[src/rtl/ldq_ret_ctrl.sv]
// ldq_ret_ctrl: in-order retirement of the 32-entry load-buffer ID pool.
// Define LDQ_RET_CHECK_EN to build the sticky protocol-error checker.
module ldq_ret_ctrl #(
    parameter int LDQ_DEPTH = 32,
    parameter int ID_W      = 5,
    parameter int RET_W     = 4
) (
    input  logic             clk,
    input  logic             rst,
    input  logic             i_csr_trap_flush,
    input  logic             i_mis_flush,
    input  logic [ID_W-1:0]  i_mis_ld_id,
    input  logic [RET_W-1:0] i_alloc_vld,
    input  logic [ID_W-1:0]  i_alloc_base_id,
    input  logic [1:0]       i_cmt_vld,
    input  logic [ID_W-1:0]  i_cmt_id_0,
    input  logic [ID_W-1:0]  i_cmt_id_1,
    output logic [RET_W-1:0] o_ret_vld,
    output logic [ID_W-1:0]  o_ret_head_id,
    output logic [ID_W:0]    o_ldq_cnt,
    output logic             o_ret_err
);
    localparam int CW = $clog2(RET_W + 1);

    logic [LDQ_DEPTH-1:0] alloc_q, alloc_d;
    logic [LDQ_DEPTH-1:0] done_q, done_d;
    logic [ID_W-1:0]      head_q, head_d;
    logic [ID_W-1:0]      tail_q, tail_d;
    logic [ID_W-1:0]      ret_head_q, ret_head_d;
    logic [ID_W:0]        cnt_q, cnt_d;
    logic [RET_W-1:0]     ret_vld_q, ret_vld_d;

    logic [CW-1:0]   ret_k, alloc_n;
    logic [ID_W-1:0] idx, off, mis_off;
    logic [ID_W:0]   sq_cnt;
    logic            run, mis_en;

    always_comb begin
        alloc_d    = alloc_q;
        done_d     = done_q;
        head_d     = head_q;
        tail_d     = tail_q;
        cnt_d      = cnt_q;
        ret_vld_d  = '0;
        ret_head_d = head_q;
        ret_k      = '0;
        alloc_n    = '0;
        run        = 1'b1;
        idx        = '0;
        off        = '0;
        sq_cnt     = '0;
        mis_off    = i_mis_ld_id - head_q;
        mis_en     = i_mis_flush && (i_mis_ld_id != tail_q);

        if (i_cmt_vld[0] && alloc_q[i_cmt_id_0]) done_d[i_cmt_id_0] = 1'b1;
        if (i_cmt_vld[1] && alloc_q[i_cmt_id_1]) done_d[i_cmt_id_1] = 1'b1;

        // Retire the unbroken committed run at the head, at most RET_W wide.
        for (int j = 0; j < RET_W; j++) begin
            idx = head_q + ID_W'(j);
            if (run && alloc_q[idx] && done_q[idx]) begin
                ret_vld_d[j] = 1'b1;
                ret_k        = ret_k + CW'(1);
                alloc_d[idx] = 1'b0;
                done_d[idx]  = 1'b0;
            end else begin
                run = 1'b0;
            end
        end
        head_d = head_q + ID_W'(ret_k);

        if (mis_en) begin
            if ({1'b0, mis_off} < cnt_q) sq_cnt = cnt_q - {1'b0, mis_off};
            for (int i = 0; i < LDQ_DEPTH; i++) begin
                off = ID_W'(i) - head_q;
                if (off >= mis_off && {1'b0, off} < cnt_q) begin
                    alloc_d[i] = 1'b0;
                    done_d[i]  = 1'b0;
                end
            end
        end

        if (i_mis_flush) begin
            tail_d = i_mis_ld_id;
        end else begin
            for (int k = 0; k < RET_W; k++) begin
                if (i_alloc_vld[k]) begin
                    idx          = i_alloc_base_id + ID_W'(alloc_n);
                    alloc_d[idx] = 1'b1;
                    done_d[idx]  = 1'b0;
                    alloc_n      = alloc_n + CW'(1);
                end
            end
            tail_d = tail_q + ID_W'(alloc_n);
        end

        cnt_d = cnt_q + (ID_W+1)'(alloc_n) - (ID_W+1)'(ret_k) - sq_cnt;

        if (i_csr_trap_flush) begin
            alloc_d    = '0;
            done_d     = '0;
            head_d     = '0;
            tail_d     = '0;
            cnt_d      = '0;
            ret_vld_d  = '0;
            ret_head_d = '0;
        end
    end

    always_ff @(posedge clk) begin
        if (rst) begin
            alloc_q    <= '0;
            done_q     <= '0;
            head_q     <= '0;
            tail_q     <= '0;
            cnt_q      <= '0;
            ret_vld_q  <= '0;
            ret_head_q <= '0;
        end else begin
            alloc_q    <= alloc_d;
            done_q     <= done_d;
            head_q     <= head_d;
            tail_q     <= tail_d;
            cnt_q      <= cnt_d;
            ret_vld_q  <= ret_vld_d;
            ret_head_q <= ret_head_d;
        end
    end

    assign o_ret_vld     = ret_vld_q;
    assign o_ret_head_id = ret_head_q;
    assign o_ldq_cnt     = cnt_q;

`ifdef LDQ_RET_CHECK_EN
    logic            err_q, err_d, bad;
    logic [ID_W-1:0] aid;
    logic [CW-1:0]   an;

    always_comb begin
        bad = (i_cmt_vld[0] && !alloc_q[i_cmt_id_0]) ||
              (i_cmt_vld[1] && !alloc_q[i_cmt_id_1]);
        an  = '0;
        aid = '0;
        if (!i_mis_flush) begin
            for (int k = 0; k < RET_W; k++) begin
                if (i_alloc_vld[k]) begin
                    aid = i_alloc_base_id + ID_W'(an);
                    if (alloc_q[aid]) bad = 1'b1;
                    an = an + CW'(1);
                end
            end
            if (({1'b0, cnt_q} + (ID_W+2)'(an)) > (ID_W+2)'(LDQ_DEPTH)) bad = 1'b1;
        end
        err_d = err_q | (bad & ~i_csr_trap_flush);
    end

    always_ff @(posedge clk) begin
        if (rst) err_q <= 1'b0;
        else     err_q <= err_d;
    end

    assign o_ret_err = err_q;
`else
    assign o_ret_err = 1'b0;
`endif

endmodule

[config.mk]
export PLATFORM = asap7
export DESIGN_NAME = ldq_ret_ctrl
export DESIGN_NICKNAME = d
export VERILOG_FILES = /design/src/rtl/ldq_ret_ctrl.sv
export SDC_FILE = /design/constraint.sdc
export NUM_CORES = 1
export LEC_CHECK = 0
export BUFFER_PORTS_ARGS = -buffer_cell BUFx2_ASAP7_75t_R
export CORE_UTILIZATION = 55
export CORNER = TC
export CTS_CLUSTER_DIAMETER = 30
export CTS_CLUSTER_SIZE = 10
export DETAILED_ROUTE_END_ITERATION = 7
export PLACE_DENSITY = 0.74
export SLEW_MARGIN = 10
export SYNTH_ARGS = -nofsm -noshare
export SYNTH_HDL_FRONTEND = slang
export SYNTH_SLANG_ARGS = --single-unit
[constraint.sdc]
# times in ps, capacitances in fF
create_clock -name clk -period 1005 [get_ports clk]
set_clock_uncertainty 10 [all_clocks]
set_input_delay 100.5 -clock clk [delete_from_list [all_inputs] [get_ports clk]]
set_output_delay 100.5 -clock clk [all_outputs]
set_load 0.5 [all_outputs]
[asap7_excerpts/config.mk]
# Excerpt of asap7/config.mk
# A value set with ?= is a default, which the design's own settings replace.
export DONT_USE_CELLS          = *x1p*_ASAP7* *xp*_ASAP7*
export DONT_USE_CELLS          += SDF* ICG*
export PLACE_DENSITY ?= 0.60
export MIN_ROUTING_LAYER       ?= M2
export MIN_CLK_ROUTING_LAYER   ?= M4
export MAX_ROUTING_LAYER       ?= M7
[asap7_excerpts/tech.lef]
# Excerpt of asap7/lef/asap7_tech_1x_201209.lef
LAYER M1
  TYPE ROUTING ;
  DIRECTION VERTICAL ;
  PITCH 0.036 ;
  WIDTH 0.018 ;
END M1
LAYER M2
  TYPE ROUTING ;
  DIRECTION HORIZONTAL ;
  WIDTH 0.018 ;
  PITCH 0.045 0.036 ;
END M2
LAYER M3
  TYPE ROUTING ;
  DIRECTION VERTICAL ;
  PITCH 0.036 ;
  WIDTH 0.018 ;
END M3
LAYER M4
  TYPE ROUTING ;
  DIRECTION HORIZONTAL ;
  PITCH 0.048 ;
  WIDTH 0.024 ;
END M4
LAYER M5
  TYPE ROUTING ;
  DIRECTION VERTICAL ;
  PITCH 0.048 ;
  WIDTH 0.024 ;
END M5
LAYER M6
  TYPE ROUTING ;
  DIRECTION HORIZONTAL ;
  PITCH 0.064 ;
  WIDTH 0.032 ;
END M6
LAYER M7
  TYPE ROUTING ;
  DIRECTION VERTICAL ;
  PITCH 0.064 ;
  WIDTH 0.032 ;
  TYPE ROUTING ;
  DIRECTION VERTICAL ;
END M7
# Excerpt of asap7/lef/asap7sc7p5t_28_R_1x_220121a.lef
SITE asap7sc7p5t
  CLASS CORE ;
  SIZE 0.054 BY 0.270 ;
END asap7sc7p5t
[asap7_excerpts/setRC.tcl]
# Excerpt of asap7/setRC.tcl
# kohm/um and fF/um, for estimates until the routed wires are extracted.
set_layer_rc -layer M2 -resistance 4.62311E-02 -capacitance 1.84542E-01
set_layer_rc -layer M3 -resistance 3.63251E-02 -capacitance 1.53955E-01
set_layer_rc -layer M4 -resistance 2.03083E-02 -capacitance 1.89434E-01
set_layer_rc -layer M5 -resistance 1.93005E-02 -capacitance 1.71593E-01
set_layer_rc -layer M6 -resistance 1.18619E-02 -capacitance 1.76146E-01
set_layer_rc -layer M7 -resistance 1.25311E-02 -capacitance 1.47030E-01
set_wire_rc -signal -resistance 3.23151E-02 -capacitance 1.73323E-01
set_wire_rc -clock -resistance 5.13971E-02 -capacitance 1.44549E-01
[asap7_excerpts/cells.lib]
/* Parts of the Liberty data used for synthesis and timing (excerpt, values as in the source).
   Cells: for some kinds of gate, the type with the most instances after synthesis (run 1). It also
   covers part of the worst setup path after layout (run 1). Some of that path's arcs have their
   delay table, with only the index points near the path's slews and loads. Where several tables fit
   an arc's edges, the slowest sets its delay; tables that set no delay on this path are left out.
   All files have the units and conditions of the first. Other cells, attributes and tables are
   omitted. */
/* asap7/lib/NLDM/asap7sc7p5t_INVBUF_RVT_TT_nldm_220122.lib.gz */
library (asap7sc7p5t_INVBUF_RVT_TT_nldm_211120) {
  delay_model : table_lookup;
  capacitive_load_unit (1,ff);
  leakage_power_unit : "1pW";
  time_unit : "1ps";
  voltage_unit : "1V";
  nom_temperature : 25;
  nom_voltage : 0.7;
  operating_conditions (PVT_0P7V_25C) {
    process : 1;
    temperature : 25;
    voltage : 0.7;
  }
  lu_table_template (delay_template_7x7_x1) {
    variable_1 : input_net_transition;
    variable_2 : total_output_net_capacitance;
  }
  cell (BUFx2_ASAP7_75t_R) {
    area : 0.0729;
    leakage_power () {
      value : 136.426;
    }
    pin (Y) {
      direction : output;
      function : "A";
    }
    pin (A) {
      direction : input;
      capacitance : 0.534279;
    }
  }
  cell (BUFx3_ASAP7_75t_R) {
    area : 0.08748;
    pin (Y) {
      direction : output;
      function : "A";
      timing () {
        related_pin : "A";
        timing_sense : positive_unate;
        timing_type : combinational;
        cell_rise (delay_template_7x7_x1) {
          index_1 ("40, 80");
          index_2 ("5.76, 11.52");
          values ( \
            "32.3295, 40.228", \
            "39.5581, 47.4627" \
          );
        }
      }
    }
    pin (A) {
      direction : input;
      capacitance : 0.62959;
    }
  }
  cell (INVx1_ASAP7_75t_R) {
    area : 0.04374;
    leakage_power () {
      value : 51.1588;
    }
    pin (Y) {
      direction : output;
      function : "!A";
    }
    pin (A) {
      direction : input;
      capacitance : 0.619928;
    }
  }
}
/* asap7/lib/NLDM/asap7sc7p5t_OA_RVT_TT_nldm_211120.lib.gz */
library (asap7sc7p5t_OA_RVT_TT_nldm_211120) {
  cell (OA21x2_ASAP7_75t_R) {
    area : 0.10206;
    leakage_power () {
      value : 177.822;
    }
    pin (Y) {
      direction : output;
      function : "(A1 * B) + (A2 * B)";
    }
    pin (A1) {
      direction : input;
      capacitance : 0.554684;
    }
    pin (A2) {
      direction : input;
      capacitance : 0.584891;
    }
    pin (B) {
      direction : input;
      capacitance : 0.572654;
    }
  }
}
/* asap7/lib/NLDM/asap7sc7p5t_SEQ_RVT_TT_nldm_220123.lib */
library (asap7sc7p5t_SEQ_RVT_TT_nldm_220123) {
  lu_table_template (delay_template_7x7) {
    variable_1 : input_net_transition;
    variable_2 : total_output_net_capacitance;
  }
  cell (DFFHQNx3_ASAP7_75t_R) {
    area : 0.32076;
    pin (QN) {
      direction : output;
      function : "IQN";
      timing () {
        related_pin : "CLK";
        timing_sense : non_unate;
        timing_type : rising_edge;
        cell_fall (delay_template_7x7) {
          index_1 ("20, 40, 80");
          index_2 ("2.88, 5.76, 11.52, 23.04");
          values ( \
            "75.6469, 83.527, 95.4134, 113.024", \
            "81.3386, 89.2178, 101.099, 118.714", \
            "89.1599, 97.0258, 108.901, 126.564" \
          );
        }
      }
    }
    pin (CLK) {
      direction : input;
      capacitance : 0.475262;
    }
    pin (D) {
      direction : input;
      capacitance : 0.55868;
    }
    ff (IQN,IQNN) {
      clocked_on : "CLK";
      next_state : "!D";
    }
  }
}
/* asap7/lib/NLDM/asap7sc7p5t_SIMPLE_RVT_TT_nldm_211120.lib.gz */
library (asap7sc7p5t_SIMPLE_RVT_TT_nldm_211120) {
  lu_table_template (delay_template_7x7_x1) {
    variable_1 : input_net_transition;
    variable_2 : total_output_net_capacitance;
  }
  cell (AND2x2_ASAP7_75t_R) {
    area : 0.08748;
    pin (Y) {
      direction : output;
      function : "(A * B)";
      timing () {
        related_pin : "B";
        timing_sense : positive_unate;
        timing_type : combinational;
        cell_fall (delay_template_7x7_x1) {
          index_1 ("20, 40");
          index_2 ("1.44, 2.88");
          values ( \
            "24.3725, 27.4639", \
            "30.8326, 34.0313" \
          );
        }
      }
    }
    pin (A) {
      direction : input;
      capacitance : 0.483326;
    }
    pin (B) {
      direction : input;
      capacitance : 0.526322;
    }
  }
  cell (AND3x1_ASAP7_75t_R) {
    area : 0.08748;
    leakage_power () {
      value : 100.76;
    }
    pin (Y) {
      direction : output;
      function : "(A * B * C)";
    }
    pin (A) {
      direction : input;
      capacitance : 0.589755;
    }
    pin (B) {
      direction : input;
      capacitance : 0.553015;
    }
    pin (C) {
      direction : input;
      capacitance : 0.55229;
    }
  }
  cell (MAJx2_ASAP7_75t_R) {
    area : 0.13122;
    pin (Y) {
      direction : output;
      function : "(A * B) + (A * C) + (B * C)";
      timing () {
        related_pin : "C";
        timing_sense : positive_unate;
        timing_type : combinational;
        when : "(!A * B)";
        cell_fall (delay_template_7x7_x1) {
          index_1 ("10, 20, 40");
          index_2 ("2.88, 5.76");
          values ( \
            "32.2831, 38.1369", \
            "35.1627, 41.0159", \
            "40.3671, 46.2383" \
          );
        }
      }
    }
    pin (A) {
      direction : input;
      capacitance : 0.597618;
    }
    pin (B) {
      direction : input;
      capacitance : 1.12771;
    }
    pin (C) {
      direction : input;
      capacitance : 0.95901;
    }
  }
  cell (NAND2x1_ASAP7_75t_R) {
    area : 0.08748;
    leakage_power () {
      value : 91.2355;
    }
    pin (Y) {
      direction : output;
      function : "(!A) + (!B)";
    }
    pin (A) {
      direction : input;
      capacitance : 0.990183;
    }
    pin (B) {
      direction : input;
      capacitance : 0.990331;
    }
  }
  cell (OR2x2_ASAP7_75t_R) {
    area : 0.08748;
    pin (Y) {
      direction : output;
      function : "(A) + (B)";
      timing () {
        related_pin : "A";
        timing_sense : positive_unate;
        timing_type : combinational;
        cell_fall (delay_template_7x7_x1) {
          index_1 ("40, 80");
          index_2 ("1.44, 2.88, 5.76");
          values ( \
            "31.9169, 35.3714, 41.1203", \
            "38.7276, 42.3863, 48.3044" \
          );
        }
      }
    }
    pin (A) {
      direction : input;
      capacitance : 0.506717;
    }
    pin (B) {
      direction : input;
      capacitance : 0.520764;
    }
  }
  cell (XNOR2x2_ASAP7_75t_R) {
    area : 0.16038;
    pin (Y) {
      direction : output;
      function : "(A * B) + (!A * !B)";
      timing () {
        related_pin : "B";
        timing_sense : positive_unate;
        timing_type : combinational;
        when : "A";
        cell_fall (delay_template_7x7_x1) {
          index_1 ("5, 10, 20, 40, 80");
          index_2 ("1.44, 2.88, 5.76, 11.52");
          values ( \
            "26.1563, 29.7694, 35.6911, 45.9538", \
            "27.3931, 31.0147, 36.94, 47.2058", \
            "29.8218, 33.4497, 39.3716, 49.6352", \
            "34.4441, 38.0622, 43.961, 54.2293", \
            "41.6294, 45.4494, 51.6043, 62.0786" \
          );
        }
      }
      timing () {
        related_pin : "B";
        timing_sense : negative_unate;
        timing_type : combinational;
        when : "!A";
        cell_fall (delay_template_7x7_x1) {
          index_1 ("10, 20, 40");
          index_2 ("1.44, 2.88, 5.76, 11.52, 23.04");
          values ( \
            "35.6131, 39.2336, 45.1802, 55.4651, 74.6497", \
            "38.2382, 41.883, 47.8217, 58.1077, 77.2829", \
            "42.1618, 45.8018, 51.7357, 62.0223, 81.1895" \
          );
        }
      }
    }
    pin (A) {
      direction : input;
      capacitance : 0.972655;
    }
    pin (B) {
      direction : input;
      capacitance : 0.940348;
    }
  }
}
After elaboration in Yosys (flattened, before gate mapping)
Cells that the tools add are included.
Widths: inputs -> output; s select.
{"block": "totals", "elab_cells": 377, "inputBits": 30, "ff_bits": 89}
{"block": "op_classes", "bitwise": 26, "n_lt_le_gt_ge": 85, "n_mux": 154, "n_eq_ne": 1, "addsub": 51, "reduce_logical": 53}
{"cell": "$mux 32", "n": 28}
{"cell": "$and 32x32->32", "n": 12}
{"cell": "$not 32->32", "n": 8}
{"cell": "$lt 5x6->1", "n": 33}
{"cell": "$or 32x32->32", "n": 6}
{"cell": "$ge 5x5->1", "n": 32}
{"cell": "$mux 1", "n": 92}
{"cell": "$sub 5x5->5 const A", "n": 16}
{"cell": "$lt 5x6->1 const B", "n": 10}
{"cell": "$logic_and 1x1->1", "n": 52}
{"cell": "$bmux 1 s5", "n": 10}
{"cell": "$demux 1 s5", "n": 10}
{"cell": "$ge 5x1->1 const B", "n": 10}
{"cell": "$sub 4x5->5 const A", "n": 8}
{"cell": "$mux 3", "n": 11}
{"cell": "$add 5x3->5", "n": 5}
{"cell": "$sub 3x5->5 const A", "n": 4}
{"cell": "$add 3x1->3 const B", "n": 6}
{"cell": "$mux 6", "n": 2}
{"cell": "$add 5x2->5 const B", "n": 2}
{"cell": "$sub 1x5->5 const A", "n": 2}
{"cell": "$sub 2x5->5 const A", "n": 2}
{"cell": "$add 6x3->6", "n": 1}
{"cell": "$sub 6x3->6", "n": 1}
{"cell": "7 further kinds", "n": 7}

Depth between registers and ports, before layout
Gate-level depths: netlist (run 1).
{"block": "logic_depth", "ltp_word": 30, "mapped_depth": 30, "ltp_nobuf": 25}

Worst setup path before layout (run 1)
No wires, ideal clock.
{"block": "synth_timing", "path_kind": "register to register", "startpoint": "register head_q[0]", "endpoint": "register cnt_q[4] (netlist: o_ldq_cnt[4])", "arrival_ps": 926.8, "setup_ps": 20.3, "slack_ps": 47.9, "n_path_buf": 5, "path_stages_with_launch": 29, "cell_sequence": "DFFHQNx1 -> BUFx6f -> BUFx2 -> BUFx2 -> OR2x2 -> FAx1 -> BUFx2 -> INVx1 -> MAJx2 -> XNOR2x2 -> INVx1 -> BUFx2 -> FAx1 -> INVx1 -> OA31x2 -> MAJx2 -> OA21x2 -> NAND2x1 -> FAx1 -> FAx1 -> AND2x2 -> FAx1 -> INVx1 -> FAx1 -> INVx1 -> FAx1 -> XNOR2x2 -> OAI21x1 -> AND3x1"}
{"block": "synth_between", "elab_chain_cells": 15, "elab_cells_between_ends": 43, "classes_between": "add/sub: 10; order compare: 1; mux: 25; reduce/logical: 7"}
{"element": "start: declaration", "line_no": "27", "text": "logic [ID_W-1:0] head_q, head_d;"}
{"element": "start signal: assignment", "line_no": "114", "text": "head_q <= '0;"}
{"element": "start signal: assignment", "line_no": "122", "text": "head_q <= head_d;"}
{"element": "branches (longest 14 deep; another with $sub 6x3->6)"}
{"element": "$sub 6x6->6 *", "line_no": "97", "text": "cnt_d = cnt_q + (ID_W+1)'(alloc_n) - (ID_W+1)'(ret_k) - sq_cnt;"}
{"element": "end signal: assignment", "line_no": "124", "text": "cnt_q <= cnt_d;"}
{"element": "end: declaration", "line_no": "30", "text": "logic [ID_W:0] cnt_q, cnt_d;"}
Mark *: on every way between the ends. The select of a mux whose other input is x is not followed.
A chain may end at the register's enable or synchronous reset.

Worst setup path after layout (run 1)
Ends and elaborated chain as after synthesis.

Use of the excerpt's cells after synthesis (run 1)
{"cell_type": "INVx1", "n": 157, "area_um2": 6.867}
{"cell_type": "NAND2x1", "n": 139, "area_um2": 12.160}
{"cell_type": "OA21x2", "n": 109, "area_um2": 11.125}
{"cell_type": "AND3x1", "n": 104, "area_um2": 9.098}
{"cell_type": "BUFx2", "n": 97, "area_um2": 7.071}
{"cell_type": "MAJx2", "n": 88, "area_um2": 11.547}
{"cell_type": "AND2x2", "n": 87, "area_um2": 7.611}
{"cell_type": "XNOR2x2", "n": 64, "area_um2": 10.264}
{"cell_type": "OR2x2", "n": 37, "area_um2": 3.237}
{"cell_type": "BUFx3", "n": 8, "area_um2": 0.700}
{"cell_type": "other types (34)", "n": 695, "area_um2": 98.765}
{"cell_type": "all cells", "n": 1585, "area_um2": 178.445}

Slew, load and delay along the final worst setup path (run 1)
With extracted wires. A load is pins plus wire; the timer also models wire resistance, so a delay can differ from the table's value at that load.
{"block": "layout_launch", "path_kind": "register to register", "launch_clock_arrival_ps": 70.1}
{"cell_type": "DFFHQNx3", "arc": "CLK to QN", "edge_in_out": "rise to fall", "wire_delay_in_ps": 0.0, "input_transition_ps": 30.5, "fanout": 8, "load_cap_fF": 7.81, "cell_delay_ps": 90.2, "t_out_ps": 160.3}
{"cell_type": "OR2x2", "arc": "A to Y", "edge_in_out": "fall to fall", "wire_delay_in_ps": 0.6, "input_transition_ps": 46.5, "fanout": 2, "load_cap_fF": 2.20, "cell_delay_ps": 34.8, "t_out_ps": 195.7}
{"cell_type": "FAx1", "arc": "CI to CON", "edge_in_out": "fall to rise", "wire_delay_in_ps": 0.2, "input_transition_ps": 14.7, "fanout": 1, "load_cap_fF": 0.96, "cell_delay_ps": 23.4, "t_out_ps": 219.3}
{"cell_type": "BUFx3", "arc": "A to Y", "edge_in_out": "rise to rise", "wire_delay_in_ps": 0.1, "input_transition_ps": 40.7, "fanout": 8, "load_cap_fF": 6.76, "cell_delay_ps": 33.2, "t_out_ps": 252.6}
{"cell_type": "XNOR2x2", "arc": "B to Y", "edge_in_out": "rise to fall", "wire_delay_in_ps": 0.8, "input_transition_ps": 25.7, "fanout": 1, "load_cap_fF": 1.01, "cell_delay_ps": 38.3, "t_out_ps": 291.7}
{"cell_type": "XNOR2x2", "arc": "B to Y", "edge_in_out": "fall to fall", "wire_delay_in_ps": 0.1, "input_transition_ps": 10.8, "fanout": 9, "load_cap_fF": 7.32, "cell_delay_ps": 39.6, "t_out_ps": 331.4}
{"cell_type": "INVx2", "arc": "A to Y", "edge_in_out": "fall to rise", "wire_delay_in_ps": 0.3, "input_transition_ps": 34.7, "fanout": 7, "load_cap_fF": 6.46, "cell_delay_ps": 27.1, "t_out_ps": 358.8}
{"cell_type": "FAx1", "arc": "B to CON", "edge_in_out": "rise to fall", "wire_delay_in_ps": 0.6, "input_transition_ps": 35.6, "fanout": 1, "load_cap_fF": 1.55, "cell_delay_ps": 30.3, "t_out_ps": 389.7}
{"cell_type": "FAx1", "arc": "CI to CON", "edge_in_out": "fall to rise", "wire_delay_in_ps": 0.1, "input_transition_ps": 52.5, "fanout": 1, "load_cap_fF": 0.74, "cell_delay_ps": 32.4, "t_out_ps": 422.2}
{"cell_type": "INVx1", "arc": "A to Y", "edge_in_out": "rise to fall", "wire_delay_in_ps": 0.0, "input_transition_ps": 43.8, "fanout": 2, "load_cap_fF": 2.18, "cell_delay_ps": 21.9, "t_out_ps": 444.1}
{"cell_type": "OA31x2", "arc": "B1 to Y", "edge_in_out": "fall to fall", "wire_delay_in_ps": 0.1, "input_transition_ps": 25.4, "fanout": 3, "load_cap_fF": 2.55, "cell_delay_ps": 37.0, "t_out_ps": 481.3}
{"cell_type": "MAJx2", "arc": "C to Y", "edge_in_out": "fall to fall", "wire_delay_in_ps": 0.2, "input_transition_ps": 17.5, "fanout": 4, "load_cap_fF": 3.04, "cell_delay_ps": 34.7, "t_out_ps": 516.1}
{"cell_type": "[2 not listed]"}
{"cell_type": "FAx1", "arc": "CI to SN", "edge_in_out": "rise to fall", "wire_delay_in_ps": 0.1, "input_transition_ps": 20.7, "fanout": 2, "load_cap_fF": 3.08, "cell_delay_ps": 85.5, "t_out_ps": 649.1}
{"cell_type": "FAx1", "arc": "B to CON", "edge_in_out": "fall to rise", "wire_delay_in_ps": 0.3, "input_transition_ps": 93.4, "fanout": 1, "load_cap_fF": 1.88, "cell_delay_ps": 55.7, "t_out_ps": 705.1}
{"cell_type": "FAx1", "arc": "CON to SN", "edge_in_out": "rise to fall", "wire_delay_in_ps": 0.0, "input_transition_ps": 66.9, "fanout": 1, "load_cap_fF": 0.61, "cell_delay_ps": 21.1, "t_out_ps": 726.2}
{"cell_type": "AND2x2", "arc": "B to Y", "edge_in_out": "fall to fall", "wire_delay_in_ps": 0.0, "input_transition_ps": 39.6, "fanout": 1, "load_cap_fF": 1.53, "cell_delay_ps": 30.9, "t_out_ps": 757.1}
{"cell_type": "FAx1", "arc": "CI to CON", "edge_in_out": "fall to rise", "wire_delay_in_ps": 0.1, "input_transition_ps": 11.0, "fanout": 1, "load_cap_fF": 0.78, "cell_delay_ps": 20.8, "t_out_ps": 778.0}
{"cell_type": "INVx1", "arc": "A to Y", "edge_in_out": "rise to fall", "wire_delay_in_ps": 0.1, "input_transition_ps": 40.6, "fanout": 1, "load_cap_fF": 1.55, "cell_delay_ps": 18.4, "t_out_ps": 796.5}
{"cell_type": "FAx1", "arc": "CI to CON", "edge_in_out": "fall to rise", "wire_delay_in_ps": 0.1, "input_transition_ps": 20.4, "fanout": 4, "load_cap_fF": 2.91, "cell_delay_ps": 40.7, "t_out_ps": 837.2}
{"cell_type": "INVx1", "arc": "A to Y", "edge_in_out": "rise to fall", "wire_delay_in_ps": 0.2, "input_transition_ps": 75.4, "fanout": 2, "load_cap_fF": 2.70, "cell_delay_ps": 30.9, "t_out_ps": 868.3}
{"cell_type": "FAx1", "arc": "CI to CON", "edge_in_out": "fall to rise", "wire_delay_in_ps": 0.2, "input_transition_ps": 35.8, "fanout": 1, "load_cap_fF": 1.04, "cell_delay_ps": 30.8, "t_out_ps": 899.3}
{"cell_type": "XNOR2x2", "arc": "A to Y", "edge_in_out": "rise to fall", "wire_delay_in_ps": 0.1, "input_transition_ps": 46.8, "fanout": 2, "load_cap_fF": 2.03, "cell_delay_ps": 45.7, "t_out_ps": 945.2}
{"cell_type": "OR3x1", "arc": "C to Y", "edge_in_out": "fall to fall", "wire_delay_in_ps": 0.1, "input_transition_ps": 14.4, "fanout": 1, "load_cap_fF": 0.62, "cell_delay_ps": 29.5, "t_out_ps": 974.7}
{"cell_type": "AND3x1", "arc": "C to Y", "edge_in_out": "fall to fall", "wire_delay_in_ps": 0.0, "input_transition_ps": 12.8, "fanout": 1, "load_cap_fF": 0.63, "cell_delay_ps": 17.7, "t_out_ps": 992.4}
{"block": "layout_capture", "arrival_ps": 992.5, "required_time_ps": 1064.6, "slack_ps": 72.1}

==> out/metrics.csv, run 1 <==
metric;value;unit
outcome;completed;
Max Clk Rate;1.072;GHz
Warnings, synthesis;1;
post-DP HPWL;4024;um
Via Count;15970;
TritonCTS Buffers;9;
most common cell after layout, fill and taps aside;INVx1;
syn nets;1633;
M2 WL;1604;um
M3 wire length;2494;um
Seq/Total Area, Yosys;0.1454;
Synth area leader;DFFHQNx1;
complex-gate fraction of the synthesized area;0.3409;
M4 WL;882;um
Pwr per Cell Area;2382;mW/mm^2
XOR/XNOR Fraction of Synth Area;0.06741;
starting density of the core;0.5569;
number of port buffers;44;
Nets;1601;
Routed Antenna Nets;0;
CTS max path bufs;2;
Multi-input gate area;136.7;sq um
pre-CTS setup slack;40.16;ps
Core Box Area;320.4;sq um
RSZ-0062 raised after global routing;no;
number of global-route vias before repair;13690;
clock-pin slew on the worst setup and hold paths;30;ps
final worst slack;72.14;ps
WP data required;1065;ps
Max-cap violations;0;
die area;400.5;sq um
Die Wd;20.01;um
Crit Path Category;flop to flop;
placed cell count;1674;
Root Buffer;BUFx4;
CP max FO;9;
global-route wire length before repair;7620;um
most frequent cells in the layout;157 x INVx1, 139 x NAND2x1, 109 x OA21x2;
critical path startpoint category;flop;
latest clock arrival within the worst-skew pair;73;ps
Final Cell Area;181.8;sq um
Setup-failing EPs final;0;
drc violations;0;
Rows;66;
VDD IR max;1354;uV
I/O pins;46;
CTS hold repair buffers;0;
Yosys top cell area share;0.1454;
setup bufs post-CTS;0;
CTS tree;done;
Area after DPL;178.9;sq um
leakage;174.9;nW
Routed WL;5189;um
largest family of logic cells by synthesized area;compound AO/OA/AOI/OAI gates;
die height;20.01;um
Vias/cell;9.450;
slew margin rel.;0.4647;
CP Data Arrival Time;992;ps
Initial DRC Count;537;
Reg area;25.98;sq um
ys async rst share;0;
Pins Over Slew Limit;0;
Tot Pwr;433.0;uW
most common flop cell mapped by yosys;DFFHQNx1;
routed len/inst;3.070;um
Syn Area/Cell;0.1126;sq um
synth unique cells;44;
hold crit path type;primary input to flop;
total congestion overflow;0;
Post-Layout Cell Count;1690;
Max H-tree Level;3;
Setup crit end kind;flop;
largest net degree at the start of global routing;49;
CTS resizes;0;
cell count of the worst reg-to-reg path;24;
share of layout cells above drive strength 1;0.3588;
adder-cell area share of the yosys netlist;0.08530;
Synth area leaders;DFFHQNx1 15%, NAND2x1 6.8%, MAJx2 6.5%, OA21x2 6.2%, XNOR2x2 5.8%;
Worst Tran Pin Value;171.3;ps
Cell Area, Synth;178.4;sq um
drt pass-1 iters;4;
Final GP Congestion;0.6527;
setup_tns;0;ps
period utilization;0.9282;
diode count;0;
Area Overhead vs Synth;1.879;%
final hold vios;0;
post-synthesis cell count;1585;
Hold Path Stages;3;
GRT Overall Usage;0.1509;
area share of and/or/nand/nor cells after synthesis;0.2725;
CTS sink cnt;89;
Final min period;932.9;ps
Filler cells;1754;
Yosys reg bits;89;
[worst max-delay path: stages (launching register included)]
cell	delay [ps]
DFFHQNx3	90
OR2x2	35
FAx1	23
BUFx3	33
XNOR2x2	38
XNOR2x2	40
INVx2	27
FAx1	30
FAx1	32
INVx1	22
OA31x2	37
MAJx2	35
OA21x2	31
NAND2x1	16
FAx1	85
FAx1	77
AND2x2	31
FAx1	21
INVx1	18
FAx1	41
INVx1	31
FAx1	31
XNOR2x2	46
OR3x1	29
AND3x1	18
[stage by stage]
stage | hold slack, ps | util
after CTS | 44.62 | 0.5673
after global placement | 52.21 | 0.5582
after floorplan | 48.08 | -
after detailed placement | 52.93 | 0.5582
final | 46.65 | 0.5673
after global routing | 42.97 | 0.5673
[per-layer routing]
| metal | GRT usage | vias up | part of all wire |
|---|---|---|---|
| M1 | - | 5660 | - |
| M2 | 0.3395 | 8529 | 0.31 |
| M3 | 0.3048 | 1593 | 0.48 |
| M4 | 0.04845 | 182 | 0.17 |
| M5 | 0.03987 | 6 | 0.038 |
| M6 | 0 | 0 | 0.0019 |
| M7 | 0 | - | 0 |
[flip-flops by register name, indices dropped and copies added, names as in the netlist]
signal	flops
alloc_q	32
done_q	32
o_ldq_cnt	6
head_q	5
o_ret_head_id	5
tail_q	5
o_ret_vld	4
[kinds of logic after synthesis]
group	count (synthesis)
other cells	1
flops	89
xor+xnor	75
fa+ha+maj	106
buf+inv	270
compound gates	504
simple gates	540
[cell type report]
class                   instances  share of cell area
clock buffers                  11            0.009864
clock inverters                 5            0.006256
inverters                     159             0.03842
multi-input cells            1225              0.7519
flip-flops and latches         89              0.1429
well taps                     132             0.02117
tie cells                       1           0.0002406
repair buffers                 68             0.02919
[power breakdown]
part / switching (mW) / total (mW) / internal, mW
clock: 0.0460 / 0.0855 / 0.0395
combinational: 0.126 / 0.233 / 0.107
sequential: 0.00473 / 0.115 / 0.110
total: 0.176 / 0.433 / 0.257
[Yosys cell counts, types with 64 or more instances]
master and instances:
AND2x2 87, AND3x1 104, AO21x1 69, AO221x1 70, BUFx2 97, DFFHQNx1 89
INVx1 157, MAJx2 88, NAND2x1 139, OA21x2 109, OR3x1 72, XNOR2x2 64
[worst paths after layout]
| path | slack, ps | from | to |
|---|---|---|---|
| max reg2reg | 72 | head_q[0]$_SDFF_PP0_ | o_ldq_cnt[4]$_SDFF_PP0_ |
| min reg2reg | 54 | alloc_q[9]$_SDFF_PP0_ | alloc_q[9]$_SDFF_PP0_ |
| max | 72 | head_q[0]$_SDFF_PP0_ | o_ldq_cnt[4]$_SDFF_PP0_ |
| min | 47 | rst | alloc_q[11]$_SDFF_PP0_ |
(Power assumes the default switching activity.)
==> run 2: changes to the inputs <==
--- a/config.mk
+++ b/config.mk
@@ -6,12 +6,12 @@
 export NUM_CORES = 1
 export LEC_CHECK = 0
 export BUFFER_PORTS_ARGS = -buffer_cell BUFx2_ASAP7_75t_R
-export CORE_UTILIZATION = 55
+export CORE_UTILIZATION = 60
 export CORNER = TC
 export CTS_CLUSTER_DIAMETER = 30
 export CTS_CLUSTER_SIZE = 10
 export DETAILED_ROUTE_END_ITERATION = 7
-export PLACE_DENSITY = 0.74
+export PLACE_DENSITY = 0.86
 export SLEW_MARGIN = 10
 export SYNTH_ARGS = -nofsm -noshare
 export SYNTH_HDL_FRONTEND = slang
==> run 2 against run 1 <==
Net effect: via count is 0.45% lower; non-clock buffer count is 5 lower; routed wire length is 1.9% lower; utilization is 5.1 points higher; critical path type unchanged; largest cell class unchanged; largest power group unchanged.
==> out/metrics.csv, run 2 (synthesis results as in run 1) <==
metric;value;unit;change
total congestion overflow;0;;unchanged
starting density of the core;0.6109;;was 0.5569
Pins Over Slew Limit;0;;unchanged
Max H-tree Level;3;;unchanged
Nets;1596;;was 1,601
VDD IR max;1389;uV;was 1354 uV
Filler cells;1488;;was 1,754
die height;19.25;um;was 20.01 um
diode count;0;;unchanged
most frequent cells in the layout;157 x INVx1, 139 x NAND2x1, 109 x OA21x2;;unchanged
Final GP Congestion;0.6920;;was 0.6527
reg2reg end;o_ldq_cnt[4]$_SDFF_PP0_;;unchanged
final hold vios;0;;unchanged
Area after DPL;178.3;sq um;was 178.9 sq um
CP endpoint;o_ldq_cnt[4]$_SDFF_PP0_;;unchanged
Post-Layout Cell Count;1679;;was 1,690
setup bufs post-CTS;0;;unchanged
Routed Antenna Nets;0;;unchanged
CTS sink cnt;89;;unchanged
CTS resizes;0;;unchanged
TritonCTS Buffers;9;;unchanged
Final Cell Area;180.5;sq um;was 181.8 sq um
largest net degree at the start of global routing;100;;was 49
Area Overhead vs Synth;1.152;%;was 1.879%
Rows;63;;was 66
outcome;completed;;unchanged
R2R Setup Slk;79;ps;was 72 ps
GRT Overall Usage;0.1628;;was 0.1509
routed len/inst;3.031;um;was 3.070 um
critical path startpoint category;flop;;unchanged
global-route wire length before repair;7553;um;was 7620 um
crit-path cells;BUFx6f, INVx2, BUFx3, AOI21x1, AO22x1, OA21x2, OR4x1, AND2x2, OA21x2, INVx1, FAx1, FAx1, AND2x2, FAx1, INVx1, FAx1, INVx1, FAx1, XNOR2x2, OR3x1, AND3x1;;was OR2x2, FAx1, BUFx3, XNOR2x2, XNOR2x2, INVx2, FAx1, FAx1, INVx1, OA31x2, MAJx2, OA21x2, NAND2x1, FAx1, FAx1, AND2x2, FAx1, INVx1, FAx1, INVx1, FAx1, XNOR2x2, OR3x1, AND3x1
number of port buffers;44;;unchanged
CTS tree;done;;unchanged
Routed WL;5089;um;was 5189 um
leakage;173.5;nW;was 174.9 nW
period utilization;0.9210;;was 0.9282
Final min period;925.6;ps;was 932.9 ps
Crit path top cell by count;FAx1;;unchanged
CTS hold repair buffers;0;;unchanged
hold crit path type;primary input to flop;;unchanged
CP startpoint;head_q[0]$_SDFF_PP0_;;unchanged
latest clock arrival within the worst-skew pair;71;ps;was 73 ps
Vias/cell;9.469;;was 9.450
highest-delay cell along the critical path;FAx1;;was DFFHQNx3
I/O pins;46;;unchanged
Worst Tran Pin Value;243.3;ps;was 171.3 ps
Initial DRC Count;695;;was 537
Hold Path Stages;3;;unchanged
Via Count;15900;;was 15,970
setup_tns;0;ps;unchanged
RSZ-0062 raised after global routing;no;;unchanged
CTS max path bufs;2;;unchanged
Setup-failing EPs final;0;;unchanged
placed cell count;1663;;was 1,674
slowest stage delay, CP;89;ps;was 90 ps
slew margin rel.;0.2397;;was 0.4647
number of global-route vias before repair;13910;;was 13,690
Max Clk Rate;1.080;GHz;was 1.072 GHz
share of layout cells above drive strength 1;0.3567;;was 0.3588
most common cell after layout, fill and taps aside;INVx1;;unchanged
drt pass-1 iters;4;;unchanged
Core Box Area;292.1;sq um;was 320.4 sq um
CP max FO;99;;was 9
Die Wd;19.25;um;was 20.01 um
Reg area;25.98;sq um;unchanged
CP Data Arrival Time;987;ps;was 992 ps
Tot Pwr;423.3;uW;was 433.0 uW
Root Buffer;BUFx4;;unchanged
Multi-input gate area;136.7;sq um;unchanged
worst r2r src;head_q[0]$_SDFF_PP0_;;unchanged
die area;370.4;sq um;was 400.5 sq um
Pwr per Cell Area;2345;mW/mm^2;was 2382 mW/mm^2
WP data required;1067;ps;was 1065 ps
drc violations;0;;unchanged
Setup crit end kind;flop;;unchanged
clock-pin slew on the worst setup and hold paths;30;ps;about the same
Max-cap violations;0;;unchanged
post-DP HPWL;3863;um;was 4024 um
Crit Path Category;flop to flop;;unchanged
cell count of the worst reg-to-reg path;21;;was 24
==> run 2: layout make-up <==
| cell class | count | share of cell area |
|---|---|---|
| tie cells | 1 | 0.0002423 |
| clock buffers | 11 | 0.007916 |
| well taps | 126 | 0.02036 |
| flip-flops and latches | 89 | 0.1439 |
| inverters | 159 | 0.03869 |
| multi-input cells | 1225 | 0.7574 |
| repair buffers | 63 | 0.02730 |
| clock inverters | 5 | 0.004200 |
==> run 2: per-stage QoR <==
stage	utilization	hold slack [ps]	setup WS [ps]
2_1_floorplan	-	48.08	47.92
3_3_place_gp	0.6105	52.57	53.29
3_5_place_dp	0.6105	52.28	35.64
4_1_cts	0.6179	45.87	92.32
5_1_grt	0.6179	43.48	54.88
6_report	0.6179	45.54	79.36
==> run 2: critical path, delay by kind of cell (launching register included) <==
| kind | cells | cell delay [ps] |
|---|---|---|
| flops | 1 | 76 |
| fa+ha+maj | 5 | 261 |
| compound gates | 4 | 119 |
| buf+inv | 6 | 190 |
| simple gates | 5 | 193 |
| xor+xnor | 1 | 46 |
==> run 2: layer usage <==
metal / global-route usage / up-vias / wire length (um)
M5: 0.04522 / 8 / 230
M2: 0.3495 / 8221 / 1432
M1: - / 5652 / -
M6: 0.0008490 / 2 / 6
M7: 0.002911 / - / 9
M4: 0.05915 / 245 / 951
M3: 0.3353 / 1770 / 2459
==> run 2: where the power goes <==
group	internal, mW	leakage [nW]	switching, mW
registers	0.110	19.6	0.00492
logic	0.107	151	0.127
clock network	0.0305	2.55	0.0437
total	0.248	174	0.176
==> run 2: worst min-delay path by stage <==
stage                     slack, ps                endpoint                    from
after floorplan                  48  alloc_q[25]$_SDFF_PP0_  alloc_q[25]$_SDFF_PP0_
after global placement           53   alloc_q[9]$_SDFF_PP0_   alloc_q[9]$_SDFF_PP0_
after detailed placement         52   alloc_q[9]$_SDFF_PP0_   alloc_q[9]$_SDFF_PP0_
after CTS                        46  alloc_q[11]$_SDFF_PP0_        i_csr_trap_flush
after global routing             43  alloc_q[11]$_SDFF_PP0_        i_csr_trap_flush
final                            46  alloc_q[11]$_SDFF_PP0_        i_csr_trap_flush
